$ cat src/rtl/mc_request_assembler_pkg.sv
// mc_request_assembler_pkg: shared types and defaults for the memory-controller request entry stage
package mc_request_assembler_pkg;

    localparam int MC_ADDRWIDTH = 32;
    localparam int MC_IDWIDTH   = 4;
    localparam int MC_USERWIDTH = 4;
    localparam int MC_DATAWIDTH = 64;
    localparam int MC_BURSTLEN  = 4;
    localparam int MC_WDEPTH    = 8;

    typedef enum logic {
        READ  = 1'b0,
        WRITE = 1'b1
    } req_type_t;

    typedef enum logic [1:0] {
        IDLE,
        RD_REQ,
        WR_REQ,
        WR_DATA
    } mc_state_t;

endpackage

$ cat src/rtl/mc_sync_fifo.sv
// mc_sync_fifo: single-clock FIFO with registered occupancy count and full/empty flags
module mc_sync_fifo #(
    parameter int WIDTH = 8,
    parameter int DEPTH = 8
) (
    input  logic             clk,
    input  logic             rst,
    input  logic             wr_en,
    input  logic [WIDTH-1:0] wr_data,
    input  logic             rd_en,
    output logic [WIDTH-1:0] rd_data,
    output logic             full,
    output logic             empty
);

    localparam int AW = $clog2(DEPTH);
    localparam logic [AW:0] FULL_CNT = DEPTH[AW:0];

    logic [WIDTH-1:0] mem [DEPTH];
    logic [AW-1:0]    wr_ptr;
    logic [AW-1:0]    rd_ptr;
    logic [AW:0]      count;
    logic             wr_fire;
    logic             rd_fire;

    assign full    = count == FULL_CNT;
    assign empty   = count == '0;
    assign wr_fire = wr_en && !full;
    assign rd_fire = rd_en && !empty;
    assign rd_data = mem[rd_ptr];

    // pointers and occupancy; simultaneous push and pop both take effect
    always_ff @(posedge clk) begin
        if (rst) begin
            wr_ptr <= '0;
            rd_ptr <= '0;
            count  <= '0;
        end else begin
            if (wr_fire) wr_ptr <= wr_ptr + AW'(1);
            if (rd_fire) rd_ptr <= rd_ptr + AW'(1);
            count <= count + (AW+1)'(wr_fire) - (AW+1)'(rd_fire);
        end
    end

    // storage array; contents are don't-care until written
    always_ff @(posedge clk) begin
        if (wr_fire) mem[wr_ptr] <= wr_data;
    end

endmodule

$ cat src/rtl/mc_request_assembler.sv
// mc_request_assembler: serializes AR and AW+W bursts into one fair, one-at-a-time request stream
module mc_request_assembler
    import mc_request_assembler_pkg::*;
#(
    parameter int ADDRWIDTH = MC_ADDRWIDTH,
    parameter int IDWIDTH   = MC_IDWIDTH,
    parameter int USERWIDTH = MC_USERWIDTH,
    parameter int DATAWIDTH = MC_DATAWIDTH,
    parameter int BURSTLEN  = MC_BURSTLEN,
    parameter int WDEPTH    = MC_WDEPTH
) (
    input  logic                   clk,
    input  logic                   rst,
    input  logic                   ar_valid,
    output logic                   ar_ready,
    input  logic [ADDRWIDTH-1:0]   ar_addr,
    input  logic [IDWIDTH-1:0]     ar_id,
    input  logic [USERWIDTH-1:0]   ar_user,
    input  logic                   aw_valid,
    output logic                   aw_ready,
    input  logic [ADDRWIDTH-1:0]   aw_addr,
    input  logic [IDWIDTH-1:0]     aw_id,
    input  logic [USERWIDTH-1:0]   aw_user,
    input  logic                   w_valid,
    output logic                   w_ready,
    input  logic [DATAWIDTH-1:0]   w_data,
    input  logic [DATAWIDTH/8-1:0] w_strb,
    input  logic                   w_last,
    output logic                   req_valid,
    input  logic                   req_ready,
    output logic                   req_write,
    output logic [ADDRWIDTH-1:0]   req_addr,
    output logic [IDWIDTH-1:0]     req_id,
    output logic [USERWIDTH-1:0]   req_user,
    output logic                   data_valid,
    input  logic                   data_ready,
    output logic [DATAWIDTH-1:0]   data,
    output logic [DATAWIDTH/8-1:0] strb,
    output logic                   data_last,
    output logic                   proto_err
);

    localparam int SW     = DATAWIDTH / 8;
    localparam int NBURST = WDEPTH / BURSTLEN;
    localparam int BW     = $clog2(NBURST + 1);
    localparam int CW     = (BURSTLEN > 1) ? $clog2(BURSTLEN) : 1;
    localparam logic [CW-1:0] LAST_BEAT = CW'(BURSTLEN - 1);
    localparam logic [BW-1:0] MAX_BURST = BW'(NBURST);

    mc_state_t               state;
    mc_state_t               state_nx;
    req_type_t               last_grant;
    logic                    ar_full;
    logic                    aw_full;
    logic [ADDRWIDTH-1:0]    ar_addr_q;
    logic [IDWIDTH-1:0]      ar_id_q;
    logic [USERWIDTH-1:0]    ar_user_q;
    logic [ADDRWIDTH-1:0]    aw_addr_q;
    logic [IDWIDTH-1:0]      aw_id_q;
    logic [USERWIDTH-1:0]    aw_user_q;
    logic [BW-1:0]           bursts_avail;
    logic [CW-1:0]           in_cnt;
    logic [CW-1:0]           out_cnt;
    logic                    fifo_full;
    logic                    fifo_empty;
    logic [DATAWIDTH+SW-1:0] fifo_rd;
    logic                    w_fire;
    logic                    req_fire;
    logic                    data_fire;
    logic                    burst_in;
    logic                    burst_out;
    logic                    rd_elig;
    logic                    wr_elig;

    assign ar_ready  = !ar_full;
    assign aw_ready  = !aw_full;
    assign w_ready   = !fifo_full;
    assign w_fire    = w_valid && w_ready;
    assign req_fire  = req_valid && req_ready;
    assign data_fire = data_valid && data_ready;
    assign burst_in  = w_fire && w_last && bursts_avail != MAX_BURST;
    assign burst_out = data_fire && data_last;
    assign rd_elig   = ar_full;
    assign wr_elig   = aw_full && bursts_avail != '0;

    mc_sync_fifo #(
        .WIDTH (DATAWIDTH + SW),
        .DEPTH (WDEPTH)
    ) u_wfifo (
        .clk     (clk),
        .rst     (rst),
        .wr_en   (w_valid),
        .wr_data ({w_data, w_strb}),
        .rd_en   (data_fire),
        .rd_data (fifo_rd),
        .full    (fifo_full),
        .empty   (fifo_empty)
    );

    // AR/AW holding registers: a full register refuses input until its request is dispatched
    always_ff @(posedge clk) begin
        if (rst) begin
            ar_full   <= 1'b0;
            aw_full   <= 1'b0;
            ar_addr_q <= '0;
            ar_id_q   <= '0;
            ar_user_q <= '0;
            aw_addr_q <= '0;
            aw_id_q   <= '0;
            aw_user_q <= '0;
        end else begin
            if (ar_valid && ar_ready) begin
                ar_full   <= 1'b1;
                ar_addr_q <= ar_addr;
                ar_id_q   <= ar_id;
                ar_user_q <= ar_user;
            end else if (state == RD_REQ && req_ready) begin
                ar_full <= 1'b0;
            end
            if (aw_valid && aw_ready) begin
                aw_full   <= 1'b1;
                aw_addr_q <= aw_addr;
                aw_id_q   <= aw_id;
                aw_user_q <= aw_user;
            end else if (state == WR_REQ && req_ready) begin
                aw_full <= 1'b0;
            end
        end
    end

    // beat bookkeeping on both sides of the W FIFO plus the sticky burst-length check
    always_ff @(posedge clk) begin
        if (rst) begin
            in_cnt       <= '0;
            out_cnt      <= '0;
            bursts_avail <= '0;
            proto_err    <= 1'b0;
        end else begin
            if (w_fire) begin
                in_cnt <= (w_last || in_cnt == LAST_BEAT) ? '0 : in_cnt + CW'(1);
                if (w_last != (in_cnt == LAST_BEAT)) proto_err <= 1'b1;
            end
            if (data_fire) out_cnt <= data_last ? '0 : out_cnt + CW'(1);
            bursts_avail <= bursts_avail + BW'(burst_in) - BW'(burst_out);
        end
    end

    // state register and fairness memory; the first tie after reset goes to a read
    always_ff @(posedge clk) begin
        if (rst) begin
            state      <= IDLE;
            last_grant <= WRITE;
        end else begin
            state <= state_nx;
            if (req_fire) last_grant <= req_write ? WRITE : READ;
        end
    end

    // next-state and request/data outputs; all fields read zero when not valid
    always_comb begin
        state_nx   = state;
        req_valid  = 1'b0;
        req_write  = 1'b0;
        req_addr   = '0;
        req_id     = '0;
        req_user   = '0;
        data_valid = 1'b0;
        data_last  = 1'b0;
        data       = '0;
        strb       = '0;
        case (state)
            IDLE: begin
                state_nx = (rd_elig && wr_elig) ? ((last_grant == WRITE) ? RD_REQ : WR_REQ) :
                           rd_elig ? RD_REQ : wr_elig ? WR_REQ : IDLE;
            end
            RD_REQ: begin
                req_valid = 1'b1;
                req_addr  = ar_addr_q;
                req_id    = ar_id_q;
                req_user  = ar_user_q;
                state_nx  = req_ready ? IDLE : RD_REQ;
            end
            WR_REQ: begin
                req_valid = 1'b1;
                req_write = 1'b1;
                req_addr  = aw_addr_q;
                req_id    = aw_id_q;
                req_user  = aw_user_q;
                state_nx  = req_ready ? WR_DATA : WR_REQ;
            end
            WR_DATA: begin
                data_valid    = !fifo_empty;
                data_last     = data_valid && out_cnt == LAST_BEAT;
                {data, strb}  = data_valid ? fifo_rd : '0;
                state_nx      = (data_valid && data_ready && data_last) ? IDLE : WR_DATA;
            end
            default: state_nx = IDLE;
        endcase
    end

endmodule

$ cat config.mk
export PLATFORM = ihp-sg13g2
export DESIGN_NAME = mc_request_assembler
export DESIGN_NICKNAME = d
export VERILOG_FILES = /design/src/rtl/mc_request_assembler_pkg.sv /design/src/rtl/mc_sync_fifo.sv /design/src/rtl/mc_request_assembler.sv
export SDC_FILE = /design/constraint.sdc
export NUM_CORES = 1
export LEC_CHECK = 0
export BUFFER_PORTS_ARGS = -buffer_cell sg13g2_buf_2
export CAP_MARGIN = 15
export CORE_ASPECT_RATIO = 0.75
export CORE_MARGIN = 22
export CORE_UTILIZATION = 37
export CTS_CLUSTER_DIAMETER = 120
export DETAILED_ROUTE_END_ITERATION = 10
export PLACE_DENSITY = 0.59
export SLEW_MARGIN = 20
export SYNTH_ARGS = -nofsm -noshare
export SYNTH_HDL_FRONTEND = slang
export SYNTH_SLANG_ARGS = --single-unit
export TNS_END_PERCENT = 100
$ cat constraint.sdc
create_clock -name clk -period 1.71 [get_ports clk]
set_input_delay 0.4275 -clock clk [delete_from_list [all_inputs] [get_ports clk]]
set_output_delay 0.4275 -clock clk [all_outputs]
set_load 0.01 [all_outputs]
==> results.json <==
{
  "synth_flop_cell": "dfrbpq_1",
  "period_minus_slack_ns": 1.808,
  "synth.distinct_cells": 32,
  "ant_nets": 0,
  "viasPerCell": 5.500,
  "initial_core_util_pct": 37.36,
  "hold_buffers": 0,
  "ys_ff_latch": 681,
  "crit_top_cell": "buf_16",
  "max_freq_mhz": 553.2,
  "grt_pass1_wl_mm": 164.4,
  "io_pins": 280,
  "postSynthCellCount": 2315,
  "grt_pass1_vias": 21498,
  "syn_area_mm2": 0.05808,
  "n_antenna_cell": 0,
  "violations": "max-fanout violations, negative setup slack",
  "synth.area.top_cells": "dfrbpq_1 57%, mux2_1 18%, mux4_1 9.4%",
  "cp_top_family": "buffers and inverters",
  "nFillCells": 8459,
  "worst_ep_required_time_ns": 1.28,
  "p_leak_nw": 5677,
  "hold_viol_final": 0,
  "top_usage_layer": "Metal2",
  "route.detailed.drc": 0,
  "area_growth_pct": 28.26,
  "clk_pin_slew_ns": 0.03,
  "skew_ns": 0.007378,
  "grt_antenna_before_repair": 0,
  "drv_cap": 0,
  "portBuffers": 279,
  "ys_top_cells_by_count": "681 x dfrbpq_1, 581 x mux2_1, 243 x nand2_1",
  "worstSetupEndpointType": "output pin",
  "rows": 90,
  "totalPowerFinal_mw": 43.86,
  "routabilityCongestion": 0.5029,
  "drive_gt1_share_pct": 22.27,
  "grt_use_metal2_pct": 16.30,
  "path_cells": "buf_16, buf_2, buf_16, buf_16, mux4_1, nand2_1, a21oi_2, buf_2",
  "power_frac_clock_pct": 33.2,
  "slowest_delay_ns": 0.23,
  "path_max_fanout": 8,
  "drv_fanout": 1,
  "grtUsagemetal4_pct": 0,
  "synth_top_area_share_pct": 57.44,
  "seqPwrFrac_pct": 58.5,
  "relSlewSlack_pct": 88.40,
  "cp.buffers_inverters": 5,
  "peakVddDrop_v": 0.009495,
  "maxSlewViolCount": 0,
  "routedWlPerCell_um": 31.88,
  "worst_pin_slew_ns": 0.2909,
  "swShare_pct": 16.10,
  "power_density_mw_per_mm2": 588.8,
  "clockRootBuffer": "buf_16",
  "hold_path.class": "primary input to flop",
  "final-instance-count-excl-fill": 3467,
  "dieArea_mm2": 0.1941,
  "status": "complete, but fails checks",
  "final_util_pct": 47.92,
  "tritoncts": "done",
  "grt_usage_pct": 7.342,
  "post-route-period-util_pct": 105.7,
  "p_int_mw": 36.79,
  "cts_sinks": 681,
  "avgSynthCellArea_um2": 25.09,
  "die_y_um": 387.1,
  "nets": 3617,
  "final_area_mm2": 0.07449,
  "core_area_mm2": 0.1555,
  "synth.most_common_cell": "dfrbpq_1",
  "firstDrtPassIters": 4,
  "setup_viol": 59,
  "drtIter0Drc": 700,
  "grt.overflow.total": 0,
  "clockBufferDepth": 3,
  "n_tap_cell": 0,
  "wl_mm": 110.5,
  "place_inst": 3305,
  "critPathKind": "flop to output pin",
  "ys_seq_area_share_pct": 57.44,
  "slowest_stage": "dfrbpq_2",
  "postPlaceCellArea_mm2": 0.06602,
  "net-switching-power_mw": 7.063,
  "p_comb_share_pct": 8.3,
  "grt_max_degree": 17,
  "cts-htree-levels": 4,
  "startpoint_type": "flop",
  "yosysWarnings": 1,
  "rsz0062_at_grt": "yes",
  "globalRoutemetal3Util_pct": 13.30,
  "arrival_ns": 1.38,
  "clock_latency_ns": 0.35,
  "yosysTopAreaCell": "dfrbpq_1",
  "setup_ws_ns": -0.09765,
  "cts_made_buffers": 103,
  "vias": 19069,
  "ff2ff_setup_slack_ns": 0.15,
  "die_x_um": 501.5,
  "hpwl_mm": 83.07
}
==> path summary, 6_finish.rpt <==
kind,start,depth (start not counted),to
worst max-delay path,flop,8,data[47]
worst min-delay path,aw_addr[2],3,aw_addr_q[2]
worst max register to register,u_wfifo.count[1],10,u_wfifo.mem[1][59]
worst min register to register,proto_err,2,proto_err
==> kinds of logic after synthesis <==
group | Yosys count | synth area share, %
mux | 725 | 27.60
flops | 681 | 57.44
simple gates | 378 | 5.202
buf+inv | 304 | 5.955
compound gates | 216 | 3.540
xor+xnor | 10 | 0.2499
other cells | 1 | 0.01250
==> layout by cell type (no fill, tap or decap), drive strengths merged <==
cell type,netlist,final
inv,50,51
and3,5,5
nand2b,77,77
xnor2,5,5
mux4,144,144
or4,1,1
a221oi,1,1
a22oi,42,42
buf,254,725
nand3,5,5
or2,2,2
o21ai,5,5
or3,1,1
nor3,8,8
xor2,5,5
mux2,581,581
nor2,23,23
nand4,4,4
nand2,243,243
tiehi,1,681
a21oi,165,165
a21o,3,3
nor2b,9,9
dfrbpq,681,681
==> area by class of cell <==
cell class                 instances  area [µm²]  share of cell area (%)
sequential                       681       33380                   44.80
timing repair buffer             611        8865                   11.90
clock inverter                     1       5.443                0.007307
tie                              681        4942                   6.635
clock buffer                     114        5171                   6.942
inverter                          50       281.2                  0.3775
multi-input combinational       1329       21850                   29.33
==> repair_timing <==
action | in CTS | in global routing
pin swaps | 46 | 84
endpoints found under the setup margin | 112 | 111
gates cloned | 0 | 0
endpoints found under the hold margin | 0 | 0
setup buffers | 16 | 37
gates resized for setup | 270 | 104
==> per-stage QoR <==
stage | hold slack (ns) | setup TNS [ns] | setup WS (ns)
after floorplan | 0.2781 | 0 | 0.2787
after global placement | 0.2795 | -0.4406 | -0.02116
after detailed placement | 0.2799 | -0.5585 | -0.03102
after CTS | 0.1542 | -8.324 | -0.1739
after global routing | 0.1547 | -16.29 | -0.2399
final | 0.2476 | -2.242 | -0.09765
==> sequential cells by signal, summed over array words and instances, names as in the netlist, 3 cells and up, named ones only <==
| signal | flops |
|---|---|
| aw_id_q | 4 |
| aw_user_q | 4 |
| u_wfifo.mem | 576 |
| aw_addr_q | 32 |
| ar_addr_q | 32 |
| ar_id_q | 4 |
| ar_user_q | 4 |
| u_wfifo.rd_ptr | 3 |
| u_wfifo.wr_ptr | 3 |
| u_wfifo.count | 4 |
==> worst min-delay path: cells and delay by family <==
kind	cells	cell delay [ns]
AND/OR/NAND/NOR	1	0.03
AO/OA/AOI/OAI	1	0.05
buffers and inverters	1	0.06
==> routing by layer <==
layer	vias up	wire length (µm)	share of wire, %
Metal5	-	0	0
Metal2	8504	55560	50
Metal4	0	678	0.61
Metal1	10470	-	-
Metal3	95	54290	49
==> power groups by stage <==
| stage | Sequential [mW] | Combinational, mW | Clock [mW] |
|---|---|---|---|
| after floorplan | 25.5 | 2.86 | 0 |
| after global placement | 25.8 | 3.42 | 0 |
| after detailed placement | 25.8 | 3.46 | 0 |
| after CTS | 25.7 | 3.57 | 14.8 |
| after global routing | 25.9 | 3.99 | 15.4 |
| final | 25.7 | 3.64 | 14.6 |
Note: power is estimated with default switching activity, not from simulation.
